`src/rtl/digdug_io06xx_if.sv`:
```
// Device-bus and custom-chip side signals of the Namco 06XX I/O bridge.
interface digdug_io06xx_if;
    logic [15:0] dev_ad;
    logic        dev_rd;
    logic        dev_wr;
    logic [7:0]  dev_di;
    logic        dev_dv;
    logic [7:0]  dev_do;
    logic [3:0]  chip_sel;
    logic        chip_wr;
    logic        chip_rd;
    logic [7:0]  chip_di;
    logic [31:0] chip_do;
    logic        nmi_req;

    modport master (
        output dev_ad, dev_rd, dev_wr, dev_di, chip_do,
        input  dev_dv, dev_do, chip_sel, chip_wr, chip_rd, chip_di, nmi_req
    );

    modport slave (
        input  dev_ad, dev_rd, dev_wr, dev_di, chip_do,
        output dev_dv, dev_do, chip_sel, chip_wr, chip_rd, chip_di, nmi_req
    );
endinterface

```
`src/rtl/digdug_io06xx.sv`:
```
// Namco 06XX bridge: decodes the 0x70xx/0x71xx windows, forwards single strobes
// to the custom chips and generates the periodic NMI request for CPU0.
module digdug_io06xx #(
    parameter int SLOT_LEN     = 2,
    parameter int NMI_PRESCALE = 4800
) (
    input logic            i_clk,
    input logic            i_reset,
    digdug_io06xx_if.slave io_bus
);
    localparam logic [1:0]  S_IDLE    = 2'd0;
    localparam logic [1:0]  S_ACT     = 2'd1;
    localparam logic [1:0]  S_HOLD    = 2'd2;
    localparam logic [15:0] PRE_LAST  = 16'(NMI_PRESCALE - 1);
    localparam logic [7:0]  HOLD_LAST = 8'(SLOT_LEN - 3);

    logic [1:0]  r_state;
    logic [7:0]  r_hold;
    logic [7:0]  r_ctrl;
    logic [7:0]  r_chipDi;
    logic        r_chipWr;
    logic        r_chipRd;
    logic        r_rdPend;
    logic        r_rdCtrl;
    logic        r_devDv;
    logic [7:0]  r_devDo;
    logic [15:0] r_pre;
    logic [2:0]  r_unit;
    logic        r_nmi;

    logic        w_dataHit;
    logic        w_ctrlHit;
    logic        w_access;
    logic        w_ctrlWrite;
    logic [7:0]  w_rdByte;
    logic        w_unused;

    assign w_dataHit   = (io_bus.dev_ad[15:8] == 8'h70);
    assign w_ctrlHit   = (io_bus.dev_ad[15:8] == 8'h71);
    assign w_access    = (io_bus.dev_rd | io_bus.dev_wr) & (w_dataHit | w_ctrlHit);
    assign w_ctrlWrite = (r_state == S_IDLE) & w_access & io_bus.dev_wr & w_ctrlHit;
    assign w_unused    = &{1'b0, io_bus.dev_ad[7:0]};

    // Lowest selected chip answers a read; nothing selected or write direction reads as open bus.
    always_comb begin
        w_rdByte = 8'hFF;
        if (r_ctrl[4]) begin
            casez (r_ctrl[3:0])
                4'b???1: w_rdByte = io_bus.chip_do[7:0];
                4'b??10: w_rdByte = io_bus.chip_do[15:8];
                4'b?100: w_rdByte = io_bus.chip_do[23:16];
                4'b1000: w_rdByte = io_bus.chip_do[31:24];
                default: w_rdByte = 8'hFF;
            endcase
        end
    end

    always_ff @(posedge i_clk) begin
        if (i_reset) begin
            r_state  <= S_IDLE;
            r_hold   <= 8'd0;
            r_ctrl   <= 8'h10;
            r_chipDi <= 8'd0;
            r_chipWr <= 1'b0;
            r_chipRd <= 1'b0;
            r_rdPend <= 1'b0;
            r_rdCtrl <= 1'b0;
            r_devDv  <= 1'b0;
            r_devDo  <= 8'd0;
        end else begin
            r_chipWr <= 1'b0;
            r_chipRd <= 1'b0;
            r_devDv  <= 1'b0;
            r_devDo  <= 8'd0;
            if (r_state == S_ACT && r_rdPend) begin
                r_devDv <= 1'b1;
                r_devDo <= r_rdCtrl ? r_ctrl : w_rdByte;
            end
            case (r_state)
                S_IDLE: begin
                    if (w_access) begin
                        r_state  <= S_ACT;
                        r_hold   <= 8'd0;
                        r_rdPend <= io_bus.dev_rd & ~io_bus.dev_wr;
                        r_rdCtrl <= w_ctrlHit;
                        if (io_bus.dev_wr) begin
                            if (w_ctrlHit) begin
                                r_ctrl <= io_bus.dev_di;
                            end else begin
                                r_chipDi <= io_bus.dev_di;
                                r_chipWr <= (r_ctrl[3:0] != 4'd0) & ~r_ctrl[4];
                            end
                        end else if (w_dataHit) begin
                            r_chipRd <= 1'b1;
                        end
                    end
                end
                S_ACT: begin
                    r_state <= (SLOT_LEN > 2) ? S_HOLD : S_IDLE;
                end
                S_HOLD: begin
                    if (r_hold == HOLD_LAST) begin
                        r_state <= S_IDLE;
                    end else begin
                        r_hold <= r_hold + 8'd1;
                    end
                end
                default: r_state <= S_IDLE;
            endcase
        end
    end

    // Any CTRL write restarts the NMI phase, even when the period code is unchanged.
    always_ff @(posedge i_clk) begin
        if (i_reset) begin
            r_pre  <= 16'd0;
            r_unit <= 3'd0;
            r_nmi  <= 1'b0;
        end else begin
            r_nmi <= 1'b0;
            if (w_ctrlWrite || r_ctrl[7:5] == 3'd0) begin
                r_pre  <= 16'd0;
                r_unit <= 3'd0;
            end else if (r_pre == PRE_LAST) begin
                r_pre <= 16'd0;
                if (r_unit + 3'd1 == r_ctrl[7:5]) begin
                    r_nmi  <= 1'b1;
                    r_unit <= 3'd0;
                end else begin
                    r_unit <= r_unit + 3'd1;
                end
            end else begin
                r_pre <= r_pre + 16'd1;
            end
        end
    end

    assign io_bus.dev_dv   = r_devDv;
    assign io_bus.dev_do   = r_devDo;
    assign io_bus.chip_sel = r_ctrl[3:0];
    assign io_bus.chip_wr  = r_chipWr;
    assign io_bus.chip_rd  = r_chipRd;
    assign io_bus.chip_di  = r_chipDi;
    assign io_bus.nmi_req  = r_nmi;
endmodule

```
`src/flat_wrapper.sv`:
```
// flat-port wrapper written by rule: the top's interface ports become plain ports
module digdug_io06xx_flat 
#(
    parameter int SLOT_LEN     = 2,
    parameter int NMI_PRESCALE = 4800
)
  (i_clk, i_reset, io_bus_dev_ad, io_bus_dev_rd, io_bus_dev_wr, io_bus_dev_di, io_bus_chip_do, io_bus_dev_dv, io_bus_dev_do, io_bus_chip_sel, io_bus_chip_wr, io_bus_chip_rd, io_bus_chip_di, io_bus_nmi_req);
  digdug_io06xx_if io_bus_i ();
  input logic i_clk;
  input logic i_reset;
  input wire logic [$bits(io_bus_i.dev_ad)-1:0] io_bus_dev_ad;
  input wire logic [$bits(io_bus_i.dev_rd)-1:0] io_bus_dev_rd;
  input wire logic [$bits(io_bus_i.dev_wr)-1:0] io_bus_dev_wr;
  input wire logic [$bits(io_bus_i.dev_di)-1:0] io_bus_dev_di;
  input wire logic [$bits(io_bus_i.chip_do)-1:0] io_bus_chip_do;
  output wire logic [$bits(io_bus_i.dev_dv)-1:0] io_bus_dev_dv;
  output wire logic [$bits(io_bus_i.dev_do)-1:0] io_bus_dev_do;
  output wire logic [$bits(io_bus_i.chip_sel)-1:0] io_bus_chip_sel;
  output wire logic [$bits(io_bus_i.chip_wr)-1:0] io_bus_chip_wr;
  output wire logic [$bits(io_bus_i.chip_rd)-1:0] io_bus_chip_rd;
  output wire logic [$bits(io_bus_i.chip_di)-1:0] io_bus_chip_di;
  output wire logic [$bits(io_bus_i.nmi_req)-1:0] io_bus_nmi_req;
  assign io_bus_i.dev_ad = io_bus_dev_ad;
  assign io_bus_i.dev_rd = io_bus_dev_rd;
  assign io_bus_i.dev_wr = io_bus_dev_wr;
  assign io_bus_i.dev_di = io_bus_dev_di;
  assign io_bus_i.chip_do = io_bus_chip_do;
  assign io_bus_dev_dv = io_bus_i.dev_dv;
  assign io_bus_dev_do = io_bus_i.dev_do;
  assign io_bus_chip_sel = io_bus_i.chip_sel;
  assign io_bus_chip_wr = io_bus_i.chip_wr;
  assign io_bus_chip_rd = io_bus_i.chip_rd;
  assign io_bus_chip_di = io_bus_i.chip_di;
  assign io_bus_nmi_req = io_bus_i.nmi_req;
  digdug_io06xx #(.SLOT_LEN(SLOT_LEN), .NMI_PRESCALE(NMI_PRESCALE)) u_core (.i_clk(i_clk), .i_reset(i_reset), .io_bus(io_bus_i));
endmodule
```
`config.mk`:
```
export PLATFORM = asap7
export DESIGN_NAME = digdug_io06xx_flat
export DESIGN_NICKNAME = d
export VERILOG_FILES = /design/src/rtl/digdug_io06xx_if.sv /design/src/rtl/digdug_io06xx.sv /design/src/flat_wrapper.sv
export SDC_FILE = /design/constraint.sdc
export NUM_CORES = 1
export LEC_CHECK = 0
export BUFFER_PORTS_ARGS = -buffer_cell BUFx2_ASAP7_75t_R
export CELL_PAD_IN_SITES_DETAIL_PLACEMENT = 0
export CELL_PAD_IN_SITES_GLOBAL_PLACEMENT = 2
export CORE_MARGIN = 1.5
export CORE_UTILIZATION = 35
export CORNER = BC
export DETAILED_ROUTE_END_ITERATION = 10
export GPL_TIMING_DRIVEN = 0
export MAX_ROUTING_LAYER = M5
export PLACE_DENSITY_LB_ADDON = 0.1
export RECOVER_POWER = 50
export SYNTH_ARGS = -nofsm -noshare
export SYNTH_HDL_FRONTEND = slang
export SYNTH_SLANG_ARGS = --single-unit
```
`constraint.sdc`:
```
# times in ps, capacitances in fF
create_clock -name i_clk -period 490 [get_ports i_clk]
set_input_delay 24.5 -clock i_clk [delete_from_list [all_inputs] [get_ports i_clk]]
set_output_delay 24.5 -clock i_clk [all_outputs]
set_load 1 [all_outputs]
```
# After elaboration in Yosys (flattened, before gate mapping)
# Index checks and enable logic that the tools add are counted.
# totals
word_cells,74
inputBits,60
regBits,59
out_inout_bits,24
# classes
reduce_logical,17
muxes,13
add_sub_neg,3
eq_ne,13
bitwise,15
# op_table
op,count
2-to-1 mux 8 bit,4
one-hot mux 8 bit (4 select lines),1
adder 16 x 1 -> 16 bit (second input constant),1
== test 16 x 13 -> 1 bit (second input constant),1
== test 8 x 7 -> 1 bit (second input constant),2
one-hot mux 8 bit (2 select lines),1
adder 8 x 1 -> 8 bit (second input constant),1
== test 8 bit (second input constant),1
AND reduction 4 bit,2
NOT 1 bit,7
bitwise AND 1 bit,6
OR reduction 3 bit,2
OR reduction 5 bit,1
== test 2 bit (second input constant),2
== test 4 bit (second input constant),1
2-to-1 mux 2 bit,2
inequality test 2 x 1 -> 1 bit (second input constant),2
one-hot mux 2 bit (2 select lines),1
AND reduction 2 bit,2
nonzero test 4 bit,1
OR reduction 2 bit,2
OR reduction 4 bit,1
adder 3 x 1 -> 3 bit (second input constant),1
== test 3 bit,1
other kinds (12),15

# Logic depth before layout (Yosys ltp)
# depth
depth_word,8
ltp_mapped,7
ltp_nobuf,5

# Worst setup path after synthesis
# OpenSTA, ideal clock, no wires.
# synth_timing
path_kind,flip-flop to flip-flop
from,register u_core.r_pre[0]
to,register u_core.r_pre[15]
slack_ps,273.8
synth_period_minus_slack_ps,216.2
setup_time_ps,14.9
path_buffers,0
path_stages_with_launch,6
t_arrival_ps,201.3
required_time_ps,475.1
path_cell_list,DFFHQNx1 -> OR5x1 -> OR4x1 -> OR4x1 -> XOR2x2 -> AND2x4
# synth_via
elab_chain_cells,2
elab_cells_between_ends,3
classes_between,1 x add/sub; 1 x eq/ne; 1 x reduce/logical
# synth_lines
element,line_no,rtl
start: declaration,digdug_io06xx.sv:27,logic [15:0] r_pre;
start signal: assignment,digdug_io06xx.sv:133,r_pre <= r_pre + 16'd1;
"parallel branches: the longest is 2 deep, another holds adder 16 x 1 -> 16 bit",-,
# Parallel ways; which one is timed is not known.
# A chain may end at the register's enable or synchronous reset.

# Worst setup path after layout
# Ends and elaborated chain as after synthesis.

==> metrics.md <==
| Metric | Value |
|---|---|
| Worst-skew pair later-pin latency | 44 ps |
| Simple-gate area share of the yosys netlist | 28.6% |
| Least-Margin Pin Slew | just under 50 ps |
| Root Driver | BUFx2 |
| Placement Cell Area | around 44 sq um |
| Die footprint | 173 sq um |
| Clock Sinks | 50 |
| Critical-path cell list | OR5x1 -> OR4x1 -> OR4x1 -> XOR2x2 -> AND2x4 |
| Min-delay src | io_bus_dev_wr |
| Vias per inst | between 5 and 6 |
| Post-route ant nets | 0 |
| Synth Register Bits | 50 |
| Layout net count | 433 |
| CTS tree | built |
| Yosys warns | 1 |
| Peak VDD IR | 2.03 mV |
| Setup tns final | 0 ps |
| Crit path DAT | 265 ps |
| Most common cell on crit path | OR4x1 |
| Worst Clk Skew | 5.01 ps |
| Slowest stage delay, CP | 58 ps |
| Critical Path RT | 528 ps |
| WHS Path Cells | 3 |
| Routed len/inst | 1.76 microns |
| Residual DRC count | 0 |
| Crit-path slowest cell | DFFHQNx1 |
| Final hold viol count | 0 |
| Critical-path maximum fanout | 6 |
| Die Width | ~13 microns |
| Status | completed |
| Avg Cell Area, Syn | 0.128 sq um |
| Post-Syn Instances | around 280 |
| Global placement routability congestion | 0.541 |
| R2R depth | 5 |
| Layout cell share with drive strength beyond 1 | 46.5% |
| Design area | around 45 sq um |
| Fmax | around 4400 MHz |
| Post-CTS Setup Inserts | 0 |
| Synth Cell Area | 36.1 sq um |
| Hold endpoint | u_core.io_bus.chip_rd |
| Largest net degree at the start of global routing | 17 |
| GRT Util Overall | 7.02% |
| GRT overflow | 0 |
| Clock Path Buffers | 2 |
| GRT busiest layer | M2 |
| Port buffer count | 75 |
| Worst Setup Start Kind | flip-flop |
| Grt M2 use | between 10% and 20% |
| Distinct cell type count after synthesis | 31 |
| Worst-path clk slew | 34 ps |
| First-pass GRT wire length | 1.24 mm |
| Hpwl dp | 618 microns |
| Num ports | 84 |
| Min Tclk post-route | 226 ps |
| Iteration-0 DRC Markers | 86 |
| Adder-cell share of the synthesized area | 0% |
| Die Height | between 10 and 15 microns |
| # fillers | about 570 |
| FP Rows | 37 |
| M3 Use GR | 9.18% |
| Main combinational cell family by area after synthesis | simple AND/OR/NAND/NOR gates |
| Post-synthesis compound-gate area fraction | 20.5% |
| GR Util M4 | 1.58% |
| Routed via count | 2685 |
| Reg-to-Reg End | u_core.r_pre[15] |
| Hold_buf cts | 10 |
| Final WL | 787 microns |
| R2R Setup Slk | around 260 ps |
| Ant diodes | 0 |
| Multi-input logic area | 18.4 sq um |
| Cell Pwr Density | 6180 mW/mm^2 |
| Area Growth Syn to Fin | 26.0% |
| Post-CTS sizing | 0 |
| Hold WS | around 2.8 ps |
| Hold WC Path Type | input port to flip-flop |
| Slew Limit Fails | 0 |
| Post-Syn Nets | 341 |
| Slack of the critical path | 264 ps |
| Most frequent cells in the layout | BUFx2 (104), DFFHQNx1 (50), INVx1 (43) |
| Post-synthesis sequential area ratio | between 40 and 50% |
| Worst Path Class, Setup | flip-flop to flip-flop |
| CTS H-Tree Depth | 2 |
| Vias in the first global route | 2672 |
| Core Region | ~100 sq um |
| Sequential cell area | 14.6 sq um |
| Max-cap violations | 0 |
| Fin crit share | roughly 46% |
| XOR/XNOR Fraction of Synth Area | 1.78% |
| TritonCTS Buffers | 5 |
| TritonRoute pass-1 iters | 2 |
| Slew HR | between 80% and 90% |
| Leakage | 0.0292 uW |
| DP Worst Slack | 263 ps |
| RSZ-0062 raised after global routing | false |
| Crit. End Element | flip-flop |
| Final-report setup violation count | 0 |
| Commonest non-fill, non-tap cell in the layout | BUFx2 |
| FF-to-FF Start | u_core.r_pre[0] |
| Starting density of the core | between 30% and 40% |
-- worst max-delay path: cells and delay by family, from the launching register on --
family | cells | cell delay [ps]
DFF | 1 | 58
and+or+nand+nor | 4 | 135
xor gates and xnor gates | 1 | 27
-- how the worst max path moves through the flow --
| stage | start | depth (start not counted) | slack (ps) | end |
|---|---|---|---|---|
| 2_1_floorplan | u_core.r_pre[0] | 5 | 274 | u_core.r_pre[15] |
| 3_3_place_gp | u_core.r_pre[0] | 5 | 263 | u_core.r_pre[15] |
| 3_5_place_dp | u_core.r_pre[0] | 5 | 263 | u_core.r_pre[15] |
| 4_1_cts | u_core.r_pre[0] | 5 | 264 | u_core.r_pre[15] |
| 5_1_grt | u_core.r_pre[0] | 5 | 258 | u_core.r_pre[15] |
| 6_report | u_core.r_pre[0] | 5 | 264 | u_core.r_pre[15] |
-- power breakdown --
| group | internal [uW] | leakage, uW | switching (uW) |
|---|---|---|---|
| registers | 153 | 0.00821 | 0.186 |
| logic | 10.0 | 0.0201 | 5.86 |
| clock network | 57.2 | 0.000984 | 54.4 |
-- kinds of logic (layout without fill, tap and decap cells) --
kind of cell,Yosys count,after routing
compound gates,63,63
xor+xnor,4,4
buf+inv,58,151
simple gates,106,106
flops,50,50
-- area by class of cell --
class	count	share of cell area, %
clock buffers	7	2.28
plain buffers	15	2.56
repair buffers	85	13.6
clock inverters	1	0.224
well taps	74	4.75
inverters	43	4.14
flip-flops and latches	50	32.1
multi-input cells	173	40.4
-- through the flow --
| step | total power [uW] | instances | utilization [%] |
|---|---|---|---|
| global route | 287 | 448 | 45.1 |
| CTS | 282 | 448 | 45.2 |
| floorplan | 163 | 281 | - |
| global placement | 174 | 430 | 43.3 |
| finish | 281 | 448 | 45.1 |
| detailed placement | 174 | 430 | 43.3 |
-- cell usage after synthesis (all sizes together) --
cell type	count	area share, %
OAI22	1	0.40
NAND2	31	7.5
OR4	9	2.5
AOI21	3	0.97
AND4	8	2.3
OA211	26	8.4
AO21	16	3.9
XNOR2	1	0.44
AND5	2	1.1
OR3	8	1.9
NOR3	1	0.81
DFFHQN	50	40
OA21	5	1.4
AND3	18	4.6
AO221	8	3.2
AO31	1	0.65
AND2	7	2.2
OR5	3	0.97
OAI21	1	0.32
BUF	15	3.6
INV	43	5.2
OA31	2	1.2
NOR2	7	1.7
XOR2	3	1.3
OR2	12	2.9
-- registers in the layout, indices dropped and copies added, names as in the netlist, 3 cells and up --
| register | count |
|---|---|
| u_core.io_bus.chip_di | 8 |
| u_core.r_ctrl | 8 |
| u_core.r_unit | 3 |
| u_core.r_pre | 16 |
| u_core.io_bus.dev_do | 8 |
-- routing by layer --
layer	routed length, microns	share of wire, %	vias to the layer above
M7	0	0	-
M4	37	4.7	46
M1	-	-	1152
M2	377	48	1386
M3	317	40	101
M6	0	0	0
M5	54	6.9	0
Power figures use the tool's default switching activity.
